This design was run with modified .lib files in place of the original ASAP7 PDK's. Gate delays, capacitances and power were changed (see the excerpt below), so these are not the results of the original ASAP7. The PDK's .lef, .gds and wire RC files are unchanged.

<file path="config.mk">
export PLATFORM = asap7
export DESIGN_NAME = uart_rx_ctrl
export DESIGN_NICKNAME = d
export VERILOG_FILES = /design/src/rtl/uart_rx_ctrl.sv
export SDC_FILE = /design/constraint.sdc
export NUM_CORES = 1
export LEC_CHECK = 0
export BC_NLDM_LIB_FILES = /design/modified/asap7sc7p5t_AO_RVT_FF_nldm_211120.lib /design/modified/asap7sc7p5t_INVBUF_RVT_FF_nldm_220122.lib /design/modified/asap7sc7p5t_OA_RVT_FF_nldm_211120.lib /design/modified/asap7sc7p5t_SIMPLE_RVT_FF_nldm_211120.lib /design/modified/asap7sc7p5t_SEQ_RVT_FF_nldm_220123.lib
export BUFFER_PORTS_ARGS = -buffer_cell BUFx2_ASAP7_75t_R
export CAP_MARGIN = 10
export CORE_MARGIN = 0.5
export CORE_UTILIZATION = 30
export CORNER = BC
export CTS_BUF_LIST = BUFx16f_ASAP7_75t_R
export DETAILED_ROUTE_END_ITERATION = 7
export GPL_TIMING_DRIVEN = 0
export SYNTH_ARGS = -nofsm -noshare
export SYNTH_HDL_FRONTEND = slang
export SYNTH_SLANG_ARGS = --single-unit
export TNS_END_PERCENT = 30
</file>
<file path="constraint.sdc">
# times in ps, capacitances in fF
create_clock -name clk -period 290 [get_ports clk]
set_input_delay 58 -clock clk [delete_from_list [all_inputs] [get_ports clk]]
set_output_delay 58 -clock clk [all_outputs]
set_load 5 [all_outputs]
</file>
<file path="src/rtl/uart_rx_ctrl.sv">
// rtl/uart_rx_ctrl.sv - UART receive-path controller between RX shift register and RX FIFO
//
// Purpose:
//   Edge-detects the shift register's byte-ready and break levels, packs
//   {break, frame_err, data} entries, and sequences FIFO writes through a
//   one-entry hold register. Tracks sticky overrun, a saturating frame-error
//   count and (optionally) a receive timeout, and drives a level interrupt.
//
// Configuration macro:
//   UART_RX_TIMEOUT_EN - when defined, a baud-tick counter raises the sticky
//                        timeout flag after TIMEOUT_TICKS ticks without a FIFO
//                        write while the FIFO is non-empty. When undefined,
//                        timeout is tied to 0.
//
// Parameters:
//   LEVEL_W        width of fifo_level and irq_thresh
//   TIMEOUT_TICKS  baud ticks without a write (FIFO non-empty) before timeout
//
// Ports:
//   clk, rst        system clock, asynchronous active-high reset
//   enable          receiver enable; 0 idles the controller and clears hold
//   baud_tick       one-cycle pulse per bit time
//   rx_data         received byte from the shift register
//   rx_valid        byte-ready level (rising edge = new byte)
//   rx_frame_err    stop-bit error qualifying rx_data
//   rx_break_valid  break-detected level (rising edge = break event)
//   fifo_full       RX FIFO full
//   fifo_level      RX FIFO occupancy
//   fifo_wr         FIFO write strobe (combinational)
//   fifo_wdata      FIFO write data {break, frame_err, data[7:0]}
//   irq_thresh      FIFO level interrupt threshold, 0 disables
//   irq_clr         one-cycle clear of overrun, timeout and err_count
//   overrun         sticky: an event was dropped
//   timeout         sticky: receive timeout
//   err_count       saturating count of committed frame-error entries
//   irq             level interrupt

module uart_rx_ctrl #(
  parameter int LEVEL_W       = 5,
  parameter int TIMEOUT_TICKS = 40
) (
  input  logic               clk,
  input  logic               rst,
  input  logic               enable,
  input  logic               baud_tick,
  input  logic [7:0]         rx_data,
  input  logic               rx_valid,
  input  logic               rx_frame_err,
  input  logic               rx_break_valid,
  input  logic               fifo_full,
  input  logic [LEVEL_W-1:0] fifo_level,
  output logic               fifo_wr,
  output logic [9:0]         fifo_wdata,
  input  logic [LEVEL_W-1:0] irq_thresh,
  input  logic               irq_clr,
  output logic               overrun,
  output logic               timeout,
  output logic [7:0]         err_count,
  output logic               irq
);

  typedef enum logic [0:0] {
    IDLE = 1'b0,
    PEND = 1'b1
  } state_t;

  state_t     state;
  logic [9:0] hold;
  logic       valid_q;
  logic       brk_q;

  logic       data_ev;
  logic       brk_ev;
  logic       ev;
  logic [9:0] entry;
  logic       commit;
  logic       ovr_set;
  logic       err_inc;

  // Rising-edge detection on the level inputs; events are only honoured
  // while enabled, but the edge registers always track the inputs so that a
  // level already high when enable rises does not produce a stale event.
  assign data_ev = rx_valid & ~valid_q;
  assign brk_ev  = rx_break_valid & ~brk_q;
  assign ev      = enable & (data_ev | brk_ev);

  always_comb begin
    entry = 10'h000;
    if (data_ev) begin
      entry = {brk_ev, rx_frame_err, rx_data};
    end else if (brk_ev) begin
      entry = 10'h200;
    end
  end

  assign fifo_wr    = enable & (state == PEND) & ~fifo_full;
  assign fifo_wdata = hold;
  assign commit     = fifo_wr;

  // An event that arrives while the hold register cannot drain is dropped.
  assign ovr_set = ev & (state == PEND) & ~commit;
  assign err_inc = commit & hold[8];

  always_ff @(posedge clk or posedge rst) begin
    if (rst) begin
      valid_q <= 1'b0;
      brk_q   <= 1'b0;
      state   <= IDLE;
      hold    <= 10'h000;
    end else begin
      valid_q <= rx_valid;
      brk_q   <= rx_break_valid;
      if (!enable) begin
        state <= IDLE;
        hold  <= 10'h000;
      end else begin
        case (state)
          IDLE: begin
            if (ev) begin
              hold  <= entry;
              state <= PEND;
            end
          end
          PEND: begin
            if (commit) begin
              // Draining and refilling in the same cycle keeps one entry per
              // cycle throughput without flagging overrun.
              if (ev) begin
                hold <= entry;
              end else begin
                state <= IDLE;
              end
            end
          end
          default: begin
            state <= IDLE;
            hold  <= 10'h000;
          end
        endcase
      end
    end
  end

  // Sticky status: a set/increment in the same cycle as irq_clr takes effect
  // after the clear, so the new condition is never lost.
  always_ff @(posedge clk or posedge rst) begin
    if (rst) begin
      overrun   <= 1'b0;
      err_count <= 8'h00;
    end else begin
      if (ovr_set) begin
        overrun <= 1'b1;
      end else if (irq_clr) begin
        overrun <= 1'b0;
      end

      if (irq_clr) begin
        err_count <= err_inc ? 8'h01 : 8'h00;
      end else if (err_inc && (err_count != 8'hFF)) begin
        err_count <= err_count + 8'h01;
      end
    end
  end

`ifdef UART_RX_TIMEOUT_EN
  localparam int CNT_W = $clog2(TIMEOUT_TICKS + 1);
  localparam logic [CNT_W-1:0] TICKS_MAX = CNT_W'(TIMEOUT_TICKS);

  logic [CNT_W-1:0] to_cnt;
  logic             to_clear;
  logic             to_set;

  assign to_clear = commit | (fifo_level == '0) | ~enable;
  // Timeout fires only on the transition into the terminal count; the counter
  // then parks there, so a cleared flag needs a fresh full count to re-arm.
  assign to_set   = ~to_clear & baud_tick & (to_cnt == TICKS_MAX - 1'b1);

  always_ff @(posedge clk or posedge rst) begin
    if (rst) begin
      to_cnt  <= '0;
      timeout <= 1'b0;
    end else begin
      if (to_clear) begin
        to_cnt <= '0;
      end else if (baud_tick && (to_cnt != TICKS_MAX)) begin
        to_cnt <= to_cnt + 1'b1;
      end

      if (to_set) begin
        timeout <= 1'b1;
      end else if (irq_clr) begin
        timeout <= 1'b0;
      end
    end
  end
`else
  logic unused_baud_tick;
  assign unused_baud_tick = baud_tick;
  assign timeout          = 1'b0;
`endif

  assign irq = overrun | timeout | (err_count != 8'h00) |
               ((irq_thresh != '0) & (fifo_level >= irq_thresh));

endmodule

</file>
<file path="asap7_excerpts/config.mk">
# From asap7/config.mk (excerpt)
# A value set with ?= is a default, which the design's own settings replace.
export DONT_USE_CELLS          = *x1p*_ASAP7* *xp*_ASAP7*
export DONT_USE_CELLS          += SDF* ICG*
export IO_PLACER_H             ?= M4
export IO_PLACER_V             ?= M5
export PLACE_DENSITY ?= 0.60
export MIN_ROUTING_LAYER       ?= M2
export MIN_CLK_ROUTING_LAYER   ?= M4
export MAX_ROUTING_LAYER       ?= M7
</file>
<file path="asap7_excerpts/tech.lef">
# From asap7/lef/asap7_tech_1x_201209.lef (excerpt)
LAYER M1
  TYPE ROUTING ;
  DIRECTION VERTICAL ;
  PITCH 0.036 ;
  WIDTH 0.018 ;
END M1
LAYER M2
  TYPE ROUTING ;
  DIRECTION HORIZONTAL ;
  WIDTH 0.018 ;
  PITCH 0.045 0.036 ;
END M2
LAYER M3
  TYPE ROUTING ;
  DIRECTION VERTICAL ;
  PITCH 0.036 ;
  WIDTH 0.018 ;
END M3
LAYER M4
  TYPE ROUTING ;
  DIRECTION HORIZONTAL ;
  PITCH 0.048 ;
  WIDTH 0.024 ;
END M4
LAYER M5
  TYPE ROUTING ;
  DIRECTION VERTICAL ;
  PITCH 0.048 ;
  WIDTH 0.024 ;
END M5
LAYER M6
  TYPE ROUTING ;
  DIRECTION HORIZONTAL ;
  PITCH 0.064 ;
  WIDTH 0.032 ;
END M6
LAYER M7
  TYPE ROUTING ;
  DIRECTION VERTICAL ;
  PITCH 0.064 ;
  WIDTH 0.032 ;
  TYPE ROUTING ;
  DIRECTION VERTICAL ;
END M7
# From asap7/lef/asap7sc7p5t_28_R_1x_220121a.lef (excerpt)
SITE asap7sc7p5t
  CLASS CORE ;
  SIZE 0.054 BY 0.270 ;
END asap7sc7p5t
</file>
<file path="asap7_excerpts/setRC.tcl">
# From asap7/setRC.tcl (excerpt)
# Resistance in kohm and capacitance in fF, per um of wire. Final timing uses extracted values instead.
set_layer_rc -layer M2 -resistance 4.62311E-02 -capacitance 1.84542E-01
set_layer_rc -layer M3 -resistance 3.63251E-02 -capacitance 1.53955E-01
set_layer_rc -layer M4 -resistance 2.03083E-02 -capacitance 1.89434E-01
set_layer_rc -layer M5 -resistance 1.93005E-02 -capacitance 1.71593E-01
set_layer_rc -layer M6 -resistance 1.18619E-02 -capacitance 1.76146E-01
set_layer_rc -layer M7 -resistance 1.25311E-02 -capacitance 1.47030E-01
set_wire_rc -signal -resistance 3.23151E-02 -capacitance 1.73323E-01
set_wire_rc -clock -resistance 5.13971E-02 -capacitance 1.44549E-01
</file>
<file path="asap7_excerpts/modified/cells.lib">
/* modified .lib (not the original values) */
/* Excerpt of the modified library that the flow read. It holds, for a selection of cell families,
   the type with the most instances after synthesis of run 1. It also covers part of the worst setup
   path after synthesis of run 1. Delay tables are given for some arcs of that path, cut to the rows
   and columns near its slews and loads. Of an arc's conditions, only those that set its delay on
   the path are kept. The other tables are samples, cut to their first index points. All files have
   the units and conditions of the first. Everything else is left out. */
/* /design/modified/asap7sc7p5t_AO_RVT_FF_nldm_211120.lib (modified) */
library (asap7sc7p5t_AO_RVT_FF_nldm_211120) {
  delay_model : table_lookup;
  capacitive_load_unit (1,ff);
  leakage_power_unit : "1pW";
  time_unit : "1ps";
  voltage_unit : "1V";
  nom_voltage : 0.77;
  lu_table_template (delay_template_7x7_x1) {
    variable_1 : input_net_transition;
    variable_2 : total_output_net_capacitance;
  }
  power_lut_template (power_template_7x7_x1) {
    variable_1 : input_transition_time;
    variable_2 : total_output_net_capacitance;
  }
  cell (AO21x1_ASAP7_75t_R) {
    area : 0.08748;
    leakage_power () {
      value : 132.044;
    }
    pin (Y) {
      direction : output;
      function : "(A1 * A2) + (B)";
      internal_power () {
        related_pin : "B";
        when : "(!A1 * !A2)";
        rise_power (power_template_7x7_x1) {
          index_1 ("5, 10");
          index_2 ("0.72, 1.44, 2.88");
          values ( \
            "0.146984, 0.153899, 0.159896", \
            "0.139927, 0.145617, 0.151824" \
          );
        }
      }
    }
    pin (A1) {
      direction : input;
      capacitance : 0.427806;
      rise_capacitance : 0.427806;
      fall_capacitance : 0.422002;
    }
    pin (A2) {
      direction : input;
      capacitance : 0.437579;
      rise_capacitance : 0.437579;
      fall_capacitance : 0.437461;
    }
    pin (B) {
      direction : input;
      capacitance : 0.437779;
      rise_capacitance : 0.432504;
      fall_capacitance : 0.437779;
    }
  }
  cell (AO31x2_ASAP7_75t_R) {
    area : 0.23328;
    pin (Y) {
      direction : output;
      function : "(A1 * A2 * A3) + (B)";
      timing () {
        related_pin : "B";
        timing_sense : positive_unate;
        timing_type : combinational;
        when : "(A1 * A2 * !A3)";
        cell_fall (delay_template_7x7_x1) {
          index_1 ("5, 10");
          index_2 ("2.88, 5.76, 11.52");
          values ( \
            "11.2323, 13.7895, 18.4574", \
            "12.273, 14.8793, 19.4478" \
          );
        }
      }
    }
    pin (A1) {
      direction : input;
      capacitance : 0.853261;
      rise_capacitance : 0.841966;
      fall_capacitance : 0.853261;
    }
    pin (A2) {
      direction : input;
      capacitance : 0.798792;
      rise_capacitance : 0.798792;
      fall_capacitance : 0.797661;
    }
    pin (A3) {
      direction : input;
      capacitance : 0.791844;
      rise_capacitance : 0.791844;
      fall_capacitance : 0.790761;
    }
    pin (B) {
      direction : input;
      capacitance : 0.68722;
      rise_capacitance : 0.68722;
      fall_capacitance : 0.68675;
    }
  }
}
/* /design/modified/asap7sc7p5t_INVBUF_RVT_FF_nldm_220122.lib (modified) */
library (asap7sc7p5t_INVBUF_RVT_FF_nldm_211120) {
  lu_table_template (delay_template_7x7_x1) {
    variable_1 : input_net_transition;
    variable_2 : total_output_net_capacitance;
  }
  power_lut_template (power_template_7x7_x1) {
    variable_1 : input_transition_time;
    variable_2 : total_output_net_capacitance;
  }
  cell (BUFx2_ASAP7_75t_R) {
    area : 0.0729;
    leakage_power () {
      value : 90.4577;
    }
    pin (Y) {
      direction : output;
      function : "A";
      timing () {
        related_pin : "A";
        timing_sense : positive_unate;
        timing_type : combinational;
        cell_rise (delay_template_7x7_x1) {
          index_1 ("5, 10");
          index_2 ("1.44, 2.88, 5.76");
          values ( \
            "12.1913, 14.3885, 18.2846", \
            "13.6562, 15.8478, 19.7462" \
          );
        }
      }
    }
    pin (A) {
      direction : input;
      capacitance : 0.542419;
      rise_capacitance : 0.542419;
      fall_capacitance : 0.542104;
    }
  }
  cell (INVx1_ASAP7_75t_R) {
    area : 0.04374;
    leakage_power () {
      value : 27.0714;
    }
    pin (Y) {
      direction : output;
      function : "!A";
      timing () {
        related_pin : "A";
        timing_sense : negative_unate;
        timing_type : combinational;
        cell_rise (delay_template_7x7_x1) {
          index_1 ("5, 10");
          index_2 ("0.72, 1.44");
          values ( \
            "4.16993, 5.75549", \
            "5.35659, 7.10565" \
          );
        }
      }
      internal_power () {
        related_pin : "A";
        rise_power (power_template_7x7_x1) {
          index_1 ("5, 10");
          index_2 ("0.72, 1.44");
          values ( \
            "0.143625, 0.14792", \
            "0.138286, 0.140871" \
          );
        }
      }
    }
    pin (A) {
      direction : input;
      capacitance : 0.676879;
      rise_capacitance : 0.676841;
      fall_capacitance : 0.676879;
    }
  }
}
/* /design/modified/asap7sc7p5t_OA_RVT_FF_nldm_211120.lib (modified) */
library (asap7sc7p5t_OA_RVT_FF_nldm_211120) {
  lu_table_template (delay_template_7x7_x1) {
    variable_1 : input_net_transition;
    variable_2 : total_output_net_capacitance;
  }
  cell (OA22x2_ASAP7_75t_R) {
    area : 0.1458;
    leakage_power () {
      value : 204.418;
    }
    pin (Y) {
      direction : output;
      function : "(A1 * B1) + (A1 * B2) + (A2 * B1) + (A2 * B2)";
      timing () {
        related_pin : "A1";
        timing_sense : positive_unate;
        timing_type : combinational;
        cell_rise (delay_template_7x7_x1) {
          index_1 ("5, 10");
          index_2 ("1.44, 2.88");
          values ( \
            "13.7507, 15.8258", \
            "14.844, 16.9421" \
          );
        }
      }
    }
    pin (A1) {
      direction : input;
      capacitance : 0.555841;
      rise_capacitance : 0.548884;
      fall_capacitance : 0.555841;
    }
    pin (A2) {
      direction : input;
      capacitance : 0.591128;
      rise_capacitance : 0.590852;
      fall_capacitance : 0.591128;
    }
    pin (B1) {
      direction : input;
      capacitance : 0.512515;
      rise_capacitance : 0.512515;
      fall_capacitance : 0.512201;
    }
    pin (B2) {
      direction : input;
      capacitance : 0.562567;
      rise_capacitance : 0.562567;
      fall_capacitance : 0.556575;
    }
  }
}
/* /design/modified/asap7sc7p5t_SIMPLE_RVT_FF_nldm_211120.lib (modified) */
library (asap7sc7p5t_SIMPLE_RVT_FF_nldm_250407) {
  lu_table_template (delay_template_7x7) {
    variable_1 : input_net_transition;
    variable_2 : total_output_net_capacitance;
  }
  cell (AND3x1_ASAP7_75t_R) {
    area : 0.08748;
    pin (Y) {
      direction : output;
      function : "(A * B * C)";
      timing () {
        related_pin : "C";
        timing_sense : positive_unate;
        timing_type : combinational;
        cell_fall (delay_template_7x7) {
          index_1 ("5, 10, 20");
          index_2 ("0.72, 1.44, 2.88");
          values ( \
            "9.25141, 10.8338, 13.6936", \
            "10.6132, 12.1935, 15.0593", \
            "12.9394, 14.5459, 17.4372" \
          );
        }
      }
    }
    pin (A) {
      direction : input;
      capacitance : 0.476925;
      rise_capacitance : 0.476268;
      fall_capacitance : 0.476925;
    }
    pin (B) {
      direction : input;
      capacitance : 0.447086;
      rise_capacitance : 0.447086;
      fall_capacitance : 0.438931;
    }
    pin (C) {
      direction : input;
      capacitance : 0.471154;
      rise_capacitance : 0.471154;
      fall_capacitance : 0.462439;
    }
  }
  cell (AND4x1_ASAP7_75t_R) {
    area : 0.10206;
    cell_leakage_power : 96.7499;
    leakage_power () {
      value : 96.7499;
    }
    pin (Y) {
      direction : output;
      function : "(A * B * C * D)";
    }
    pin (A) {
      direction : input;
      capacitance : 0.480041;
      rise_capacitance : 0.479163;
      fall_capacitance : 0.480041;
    }
    pin (B) {
      direction : input;
      capacitance : 0.448117;
      rise_capacitance : 0.448117;
      fall_capacitance : 0.440421;
    }
    pin (C) {
      direction : input;
      capacitance : 0.446841;
      rise_capacitance : 0.446841;
      fall_capacitance : 0.438461;
    }
    pin (D) {
      direction : input;
      capacitance : 0.459941;
      rise_capacitance : 0.459941;
      fall_capacitance : 0.451029;
    }
  }
  cell (NAND2x1_ASAP7_75t_R) {
    area : 0.08748;
    cell_leakage_power : 76.6739;
    leakage_power () {
      value : 76.6739;
    }
    pin (Y) {
      direction : output;
      function : "(!A) + (!B)";
      timing () {
        related_pin : "A";
        timing_sense : negative_unate;
        timing_type : combinational;
        cell_rise (delay_template_7x7) {
          index_1 ("5, 10, 20");
          index_2 ("0.72, 1.44, 2.88");
          values ( \
            "6.1264, 7.70819, 10.7829", \
            "7.42124, 9.01248, 12.1082", \
            "9.7125, 11.6058, 14.8236" \
          );
        }
      }
    }
    pin (A) {
      direction : input;
      capacitance : 0.744496;
      rise_capacitance : 0.744496;
      fall_capacitance : 0.721264;
    }
    pin (B) {
      direction : input;
      capacitance : 0.745579;
      rise_capacitance : 0.744469;
      fall_capacitance : 0.745579;
    }
  }
  cell (NOR2x1_ASAP7_75t_R) {
    area : 0.08748;
    cell_leakage_power : 39.9094;
    leakage_power () {
      value : 39.9094;
    }
    pin (Y) {
      direction : output;
      function : "(!A * !B)";
      timing () {
        related_pin : "A";
        timing_sense : negative_unate;
        timing_type : combinational;
        cell_rise (delay_template_7x7) {
          index_1 ("5, 10, 20");
          index_2 ("0.72, 1.44");
          values ( \
            "6.38392, 8.16131", \
            "7.53061, 9.36473", \
            "9.00791, 11.1947" \
          );
        }
      }
    }
    pin (A) {
      direction : input;
      capacitance : 1.12212;
      rise_capacitance : 1.08433;
      fall_capacitance : 1.12212;
    }
    pin (B) {
      direction : input;
      capacitance : 1.13732;
      rise_capacitance : 1.13732;
      fall_capacitance : 1.1353;
    }
  }
  cell (OR3x1_ASAP7_75t_R) {
    area : 0.08748;
    cell_leakage_power : 95.3768;
    leakage_power () {
      value : 95.3768;
    }
    pin (Y) {
      direction : output;
      function : "(A) + (B) + (C)";
    }
    pin (A) {
      direction : input;
      capacitance : 0.562178;
      rise_capacitance : 0.562178;
      fall_capacitance : 0.561122;
    }
    pin (B) {
      direction : input;
      capacitance : 0.527341;
      rise_capacitance : 0.517256;
      fall_capacitance : 0.527341;
    }
    pin (C) {
      direction : input;
      capacitance : 0.55579;
      rise_capacitance : 0.54452;
      fall_capacitance : 0.55579;
    }
  }
  cell (OR5x1_ASAP7_75t_R) {
    area : 0.11664;
    pin (Y) {
      direction : output;
      function : "(A) + (B) + (C) + (D) + (E)";
      timing () {
        related_pin : "E";
        timing_sense : positive_unate;
        timing_type : combinational;
        cell_fall (delay_template_7x7) {
          index_1 ("5, 10");
          index_2 ("0.72, 1.44");
          values ( \
            "23.0011, 25.3189", \
            "23.611, 25.9231" \
          );
        }
      }
    }
    pin (A) {
      direction : input;
      capacitance : 0.487912;
      rise_capacitance : 0.487912;
      fall_capacitance : 0.486275;
    }
    pin (B) {
      direction : input;
      capacitance : 0.449331;
      rise_capacitance : 0.439532;
      fall_capacitance : 0.449331;
    }
    pin (C) {
      direction : input;
      capacitance : 0.447608;
      rise_capacitance : 0.437333;
      fall_capacitance : 0.447608;
    }
    pin (D) {
      direction : input;
      capacitance : 0.447957;
      rise_capacitance : 0.436884;
      fall_capacitance : 0.447957;
    }
    pin (E) {
      direction : input;
      capacitance : 0.483018;
      rise_capacitance : 0.47124;
      fall_capacitance : 0.483018;
    }
  }
  cell (TIEHIx1_ASAP7_75t_R) {
    area : 0.04374;
    cell_leakage_power : 0.942682;
    leakage_power () {
      value : 0.942682;
    }
    pin (H) {
      direction : output;
      function : "1";
    }
  }
}
/* /design/modified/asap7sc7p5t_SEQ_RVT_FF_nldm_220123.lib (modified) */
library (asap7sc7p5t_SEQ_RVT_FF_nldm_220123) {
  lu_table_template (delay_template_7x7) {
    variable_1 : input_net_transition;
    variable_2 : total_output_net_capacitance;
  }
  power_lut_template (passive_power_template_7x1) {
    variable_1 : input_transition_time;
  }
  cell (DFFASRHQNx1_ASAP7_75t_R) {
    area : 0.37908;
    leakage_power () {
      value : 192.578;
    }
    pin (QN) {
      direction : output;
      function : "IQN";
      timing () {
        related_pin : "CLK";
        timing_sense : non_unate;
        timing_type : rising_edge;
        cell_rise (delay_template_7x7) {
          index_1 ("5, 10, 20");
          index_2 ("0.72, 1.44, 2.88");
          values ( \
            "28.8162, 31.5711, 36.1182", \
            "29.998, 32.7608, 37.3101", \
            "32.1101, 34.8732, 39.4221" \
          );
        }
      }
    }
    pin (CLK) {
      direction : input;
      capacitance : 0.52831;
      rise_capacitance : 0.52831;
      fall_capacitance : 0.528106;
      internal_power () {
        when : "(!D * !RESETN * !SETN * !QN)";
        rise_power (passive_power_template_7x1) {
          index_1 ("5, 10");
          values ( \
            "0.337845, 0.332957" \
          );
        }
      }
    }
    pin (D) {
      direction : input;
      capacitance : 0.6546;
      rise_capacitance : 0.6546;
      fall_capacitance : 0.651537;
    }
    pin (RESETN) {
      direction : input;
      capacitance : 0.843054;
      rise_capacitance : 0.843054;
      fall_capacitance : 0.840318;
    }
    pin (SETN) {
      direction : input;
      capacitance : 1.22268;
      rise_capacitance : 1.22022;
      fall_capacitance : 1.22268;
    }
    ff (IQN,IQNN) {
      clear : "!SETN";
      clocked_on : "CLK";
      next_state : "!D";
      preset : "!RESETN";
    }
  }
}
</file>
(results with the modified .lib)
---- Use of the excerpt's cells after synthesis of run 1 ----
cells by type
  cell                           number  area of all instances (um2)
  INVx1                          31      1.356
  DFFASRHQNx1                    22      8.340
  AO21x1                         14      1.225
  AND4x1                         10      1.021
  BUFx2                          7       0.510
  AND3x1                         6       0.525
  NOR2x1                         6       0.525
  AO31x2                         5       1.166
  OR3x1                          5       0.437
  OR5x1                          4       0.467
  NAND2x1                        2       0.175
  OA22x2                         1       0.146
  TIEHIx1                        1       0.044
  types not in the excerpt (17)  26      3.222
  total                          140     19.158

---- Slew, load and delay along the worst setup path after synthesis of run 1 ----
OpenSTA, ideal clock, no wires.
launch
  path kind ............................... in2out
  input arrival ........................... 58.0 ps
arcs
  cell    timing arc  edge in and out  input transition (ps)  load (fF)  arc delay (ps)  arrival at the output (ps)
  OR5x1   E to Y      fall to fall     0.0                    1.04       23.4            81.4
  AND3x1  C to Y      fall to fall     9.5                    0.48       10.0            91.4
  OR5x1   E to Y      fall to fall     4.1                    0.69       22.8            114.2
  AO31x2  B to Y      fall to fall     8.3                    5.00       13.8            128.0
at the end point
  data arrival time ....................... 128.0 ps
  data required time ...................... 232.0 ps
  slack ................................... 104.0 ps

(results with the modified .lib)
==> flow_summary.ini, run 1 <==
[cells_and_area]
fill_cells = 339
n_antenna_cell = 0
drive_gt1_share_pct = 34.3
final_nets = 238
area_delta_synth_final_pct = 36.1
design_area_um2 = 26.1
finalCoreUtilization_pct = 42.0

[power]
power.density_nw_per_um2 = 13000
p_int_w = 0.000263
seqPwrFrac_pct = 22.9
combinationalPowerShare_pct = 17.0
sw_frac_of_total_pct = 22.1
vdd_ir_drop_max_mv = 7.02
p_leak_nw = 15.3
p_clk_share_pct = 60.1
p_sw_w = 0.0000748

[yosys]
synth_cells = 140
synth-seq-cells = 22
synth.top_cells.by_count = 31 x INVx1, 22 x DFFASRHQNx1, 14 x AO21x1, 10 x AND4x1, 7 x BUFx2
synth_top_flop_cell = DFFASRHQNx1
syn-mean-instance-area_um2 = 0.137
synthTopCellsByArea = DFFASRHQNx1 44%, INVx1 7.1%, AO21x1 6.4%
async_flop_share_pct = 100
synth_cell_types = 30
yosysMostFrequentCell = INVx1
synth_warnings = 1
yosys.area.top_type = DFFASRHQNx1
ys_seq_area_share_pct = 43.5
yosys.area.top_type_share_pct = 43.5
synth_area_um2 = 19.2

[global_route]
grtUsagem2_pct = 13.0
grt_max_degree = 23
grt_use_m4_pct = 1.26
gr-total-overflow = 0
top_usage_layer = M2
grt_pass1_vias = 1509
grt_usage_pct = 6.03
grt_pass1_wl_um = 617
m3_usage_pct = 12.1

[clocking]
hold_buffers = 0
cts_tree = built
cts_resized = 0
cts_setup_buffers = 0
cts_sinks = 22
clock_latency_ps = 28
cts_buffer_depth = 2
clk_pin_slew_ps = 8
root_buffer = BUFx16f
cts.htree.levels = 1
cts_made_buffers = 3

[sta]
period_needed_ps = 214
finClkSkew_ps = 2.19
maxSlewHeadroom_pct = 64.1
worstMarginPinSlew_ps = 115
slew_violations = 0
timing.fmax_mhz = 4670
setup_viol = 0
rsz0062_at_grt = false
hold_viol_final = 0
finalCritPeriodShare_pct = 73.8
tns_ps = 0

[worst_setup_path]
crit_path_end_kind = output pin
required_ps = 232
crit_start = irq_thresh[2]
cp-start-kind = primary input
worstPathArrival_ps = 156
crit_fanout = 2
critPathKind = in2out
reg2reg_from = err_count[2]

[placed_design]
place_congestion = 0.513
portBuffers = 45
dp.final_hpwl_um = 296
placed_area_um2 = 25.0

[die]
io_pins = 49
die_x_um = 8.99
die_h_um = 8.99
core_um2 = 62.2
row_count = 29
initial_core_util_pct = 30.8
die-area_um2 = 80.8

[routing]
wl_m2_um = 146
wl_per_cell_um = 1.42
ant_nets = 0
routed_wl_um = 381
dr_wl_m4_um = 11
route.vias.total = 1572
via_per_inst = 5.87
drc = 0
dr.pass1.iters = 2
first_iter_violations = 26
dr_wl_m3_um = 192

[worst_hold_path]
hold_start = overrun
hp-class = reg2reg

[run]
max-cap-violations = 0

[run_status]
status = completed
-- routing by layer --
metal / vias to the layer above / share of wire (%)
M1: 603 / -
M2: 856 / 38
M3: 64 / 50
M4: 49 / 2.9
M5: 0 / 7.9
M6: 0 / 0
M7: - / 0
-- layout make-up --
cell class | instances | area (um2) | area share, %
Clock buffer | 3 | 0.962 | 3.69
Multi-Input combinational cell | 75 | 8.49 | 32.5
Timing Repair Buffer | 45 | 3.28 | 12.6
Buffer | 10 | 0.889 | 3.41
Clock inverter | 1 | 0.0729 | 0.279
Inverter | 31 | 1.36 | 5.20
Tap cell | 58 | 1.69 | 6.48
Sequential cell | 22 | 8.34 | 32.0
Tie cell | 23 | 1.01 | 3.86
-- final timing paths --
kind	end	slack [ps]	cells past startpoint
max	irq	76	6
min	overrun	30	1
max reg2reg	err_count[0]	155	5
min reg2reg	overrun	30	1
max in group asynchronous	err_count[5]	209	2
min in group asynchronous	fifo_wdata[4]	59	2
-- kinds of logic (layout without fill, tap and decap cells) --
logic type	count (synthesis)	in the layout	share of synthesized area, %
other	2	23	0.457
buffers and inverters	41	90	11.7
DFF	22	22	43.5
AOI/OAI and AO/OA	30	30	20.7
and+or+nand+nor	45	45	23.6
-- cells in the final DEF (no fill, tap or decap), types with 2 or more instances in the layout --
| cell | instances |
|---|---|
| BUFx6f | 2 |
| TIEHIx1 | 22 |
| NAND2x1 | 2 |
| AO21x1 | 14 |
| AO31x2 | 5 |
| OR5x1 | 4 |
| OR4x1 | 3 |
| AO221x1 | 2 |
| BUFx2 | 52 |
| AND5x1 | 4 |
| INVx1 | 31 |
| AND4x1 | 10 |
| DFFASRHQNx1 | 22 |
| OR3x1 | 5 |
| AND3x1 | 6 |
| AOI21x1 | 3 |
| BUFx16f | 3 |
| NOR2x1 | 6 |
-- through the flow --
| step | setup slack, ps | total power [W] | std cells | hold slack, ps |
|---|---|---|---|---|
| CTS | 76.4 | 0.000340 | 268 | 30.1 |
| detailed placement | 76.2 | 0.000136 | 264 | 29.8 |
| finish | 76.1 | 0.000338 | 268 | 30.4 |
| floorplan | 104 | 0.000115 | 161 | 28.4 |
| global placement | 77.5 | 0.000136 | 264 | 29.2 |
| global route | 73.9 | 0.000346 | 268 | 31.2 |
-- registers in the layout (all words and copies together), names as in the netlist --
name and cells:
fifo_wdata 10, err_count 8, brk_q 1, overrun 1, state 1, valid_q 1
-- worst max-delay path, cell delays in order --
cell	delay [ps]
BUFx2	11
OR5x1	25
AND3x1	11
OR5x1	24
AO31x2	10
BUFx2	17
-- power by group through the flow --
stage | clock network (W) | logic, W | registers (W)
4_1_cts | 0.000205 | 0.0000575 | 0.0000775
3_3_place_gp | 0 | 0.0000573 | 0.0000786
5_1_grt | 0.000208 | 0.0000600 | 0.0000775
2_1_floorplan | 0 | 0.0000361 | 0.0000785
3_5_place_dp | 0 | 0.0000575 | 0.0000787
6_report | 0.000203 | 0.0000574 | 0.0000774
Power figures use the tool's default switching activity.
==> run 2, diff against run 1 <==
--- a/config.mk
+++ b/config.mk
@@ -5,6 +5,7 @@
 export SDC_FILE = /design/constraint.sdc
 export NUM_CORES = 1
 export LEC_CHECK = 0
+export ABC_AREA = 1
 export BC_NLDM_LIB_FILES = /design/modified/asap7sc7p5t_AO_RVT_FF_nldm_211120.lib /design/modified/asap7sc7p5t_INVBUF_RVT_FF_nldm_220122.lib /design/modified/asap7sc7p5t_OA_RVT_FF_nldm_211120.lib /design/modified/asap7sc7p5t_SIMPLE_RVT_FF_nldm_211120.lib /design/modified/asap7sc7p5t_SEQ_RVT_FF_nldm_220123.lib
 export BUFFER_PORTS_ARGS = -buffer_cell BUFx2_ASAP7_75t_R
 export CAP_MARGIN = 10
==> constraint.sdc (replaced) <==
# times in ps, capacitances in fF
create_clock -name clk -period 220 [get_ports clk]
set_input_delay 44 -clock clk [delete_from_list [all_inputs] [get_ports clk]]
set_output_delay 44 -clock clk [all_outputs]
set_load 5 [all_outputs]
(results with the modified .lib)
==> run 2 against run 1 <==
Critical path depth decreased by 2. Synthesized area increased by 11%. Clock power rose by 32%. Critical path type is now reg2out. Critical endpoint unchanged. Largest cell class unchanged.
==> flow_summary.ini, run 2 <==
[run]
max-cap-violations = 0

[clocking]
cts_resized = 0
hold_buffers = 0
clock_latency_ps = 27
clk_pin_slew_ps = 8
root_buffer = BUFx16f
cts.htree.levels = 1
cts_tree = built
cts_sinks = 22
cts_made_buffers = 3
cts_buffer_depth = 2
cts_setup_buffers = 0

[placed_design]
dp.final_hpwl_um = 303
portBuffers = 45
placed_area_um2 = 27.1
place_congestion = 0.489
place_inst = 287

[die]
die_h_um = 9.40
core_um2 = 67.4
die-area_um2 = 88.4
die_x_um = 9.40
io_pins = 49
initial_core_util_pct = 31.5
row_count = 30

[power]
power_w = 0.000444
vdd_ir_drop_max_mv = 8.66
power.density_nw_per_um2 = 15800
p_leak_nw = 16.3

[worst_setup_path]
crit_start = err_count[4]
crit_path_end_kind = output pin
reg2reg_from = err_count[0]
crit_fanout = 4
worstPathArrival_ps = 124
critPathKind = reg2out
cp-start-kind = register
required_ps = 176

[yosys]
yosysMostFrequentCell = INVx1
yosys.area.top_type = DFFASRHQNx1
synth_area_um2 = 21.2
synth-seq-cells = 22
synth_cells = 161
synth_top_flop_cell = DFFASRHQNx1
synth_warnings = 1
ys_seq_area_share_pct = 39.4
yosys.area.top_type_share_pct = 39.4
synthTopCellsByArea = DFFASRHQNx1 39%, NAND2x1 6.6%, INVx1 6.2%
syn-mean-instance-area_um2 = 0.132
synth.top_cells.by_count = 30 x INVx1, 22 x DFFASRHQNx1, 16 x NAND2x1, 14 x NOR2x1, 10 x AO21x2
synth_cell_types = 26
async_flop_share_pct = 100

[routing]
highest_layer = M5
ant_nets = 0
dr.pass1.iters = 2
wl_per_cell_um = 1.29
via_per_inst = 5.26
route.vias.total = 1531
routed_wl_um = 374
drc = 0
dr_wl_m3_um = 174
dr_wl_m4_um = 40
first_iter_violations = 39
wl_m2_um = 136

[sta]
slew_violations = 0
period_needed_ps = 168
rsz0062_at_grt = false
tns_ps = 0
hold_viol_final = 0
setup_viol = 0
finalCritPeriodShare_pct = 76.2
finClkSkew_ps = 1.39
maxSlewHeadroom_pct = 62.3
timing.fmax_mhz = 5960
worstMarginPinSlew_ps = 121

[worst_hold_path]
hold_start = rx_valid
hp-class = in2reg

[cells_and_area]
fin_cells = 291
final_common_cell = BUFx2
final_cell_mix = 49 x BUFx2, 30 x INVx1, 22 x DFFASRHQNx1, 22 x TIEHIx1, 16 x NAND2x1
design_area_um2 = 28.2
fill_cells = 356
largest_reg_flops = 10
area_delta_synth_final_pct = 33.0
n_antenna_cell = 0
final_nets = 259
finalCoreUtilization_pct = 41.8
drive_gt1_share_pct = 39.4

[global_route]
grt_pass1_wl_um = 612
grt_max_degree = 23
gr-total-overflow = 0
grt_usage_pct = 5.49
grt_pass1_vias = 1498

[run_status]
status = completed
[run 2: cell types whose count changed after synthesis, moves of 8 or more]
cell,change
NAND3x1,+8
AO21x1,-12
AO21x2,+10
AND2x2,+8
NAND2x1,+14
NOR2x1,+8
AND4x1,-8
[run 2: stage by stage]
| step | worst slack (ps) | hold WS [ps] |
|---|---|---|
| floorplan | 88.0 | 30.0 |
| global placement | 63.4 | 31.1 |
| detailed placement | 63.7 | 31.3 |
| CTS | 50.8 | 19.4 |
| global route | 48.0 | 19.6 |
| finish | 52.3 | 20.1 |
[run 2: critical path, stage by stage, from the launching register on]
cell and delay, ps:
DFFASRHQNx1 43, AND4x1 21, NAND3x1 5, AO21x1 10
BUFx2 17
[run 2: power breakdown]
part           switching [W]  leakage [nW]  internal [W]
Sequential        0.00000367          2.29     0.0000983
Clock              0.0000591          1.06      0.000208
Combinational      0.0000365          13.0     0.0000383
[run 2: per-layer routing]
layer  vias to the layer above  track usage, %
M1                         612               -
M2                         794            11.9
M3                          96            10.6
M4                          29            2.19
M5                           0            2.28
M6                           0               0
M7                           -               0
[run 2: logic make-up after synthesis]
family                    count (synthesis)  synth area share [%]
buffers and inverters                    41                  10.4
other                                     2                 0.413
and+or+nand+nor                          64                  31.5
DFF                                      22                  39.4
xor gates and xnor gates                  3                  2.27
AOI/OAI and AO/OA                        29                  16.0
[run 2: final timing paths]
path,endpoint,cells past startpoint,slack [ps]
setup / recovery,irq,4,52
hold / removal,valid_q,1,20
setup reg to reg,err_count[3],6,91
hold reg to reg,err_count[6],1,31
max in group asynchronous,valid_q,2,151
min in group asynchronous,fifo_wdata[2],2,45
[run 2: final cells by class]
cell class	instances	area (um2)	share of cell area [%]
Clock inverter	1	0.0729	0.259
Tap cell	60	1.75	6.21
Buffer	6	0.583	2.07
Sequential cell	22	8.34	29.6
Tie cell	23	1.01	3.57
Inverter	35	1.62	5.75
Clock buffer	3	0.962	3.42
Multi-Input combinational cell	96	10.6	37.5
Timing Repair Buffer	45	3.28	11.6
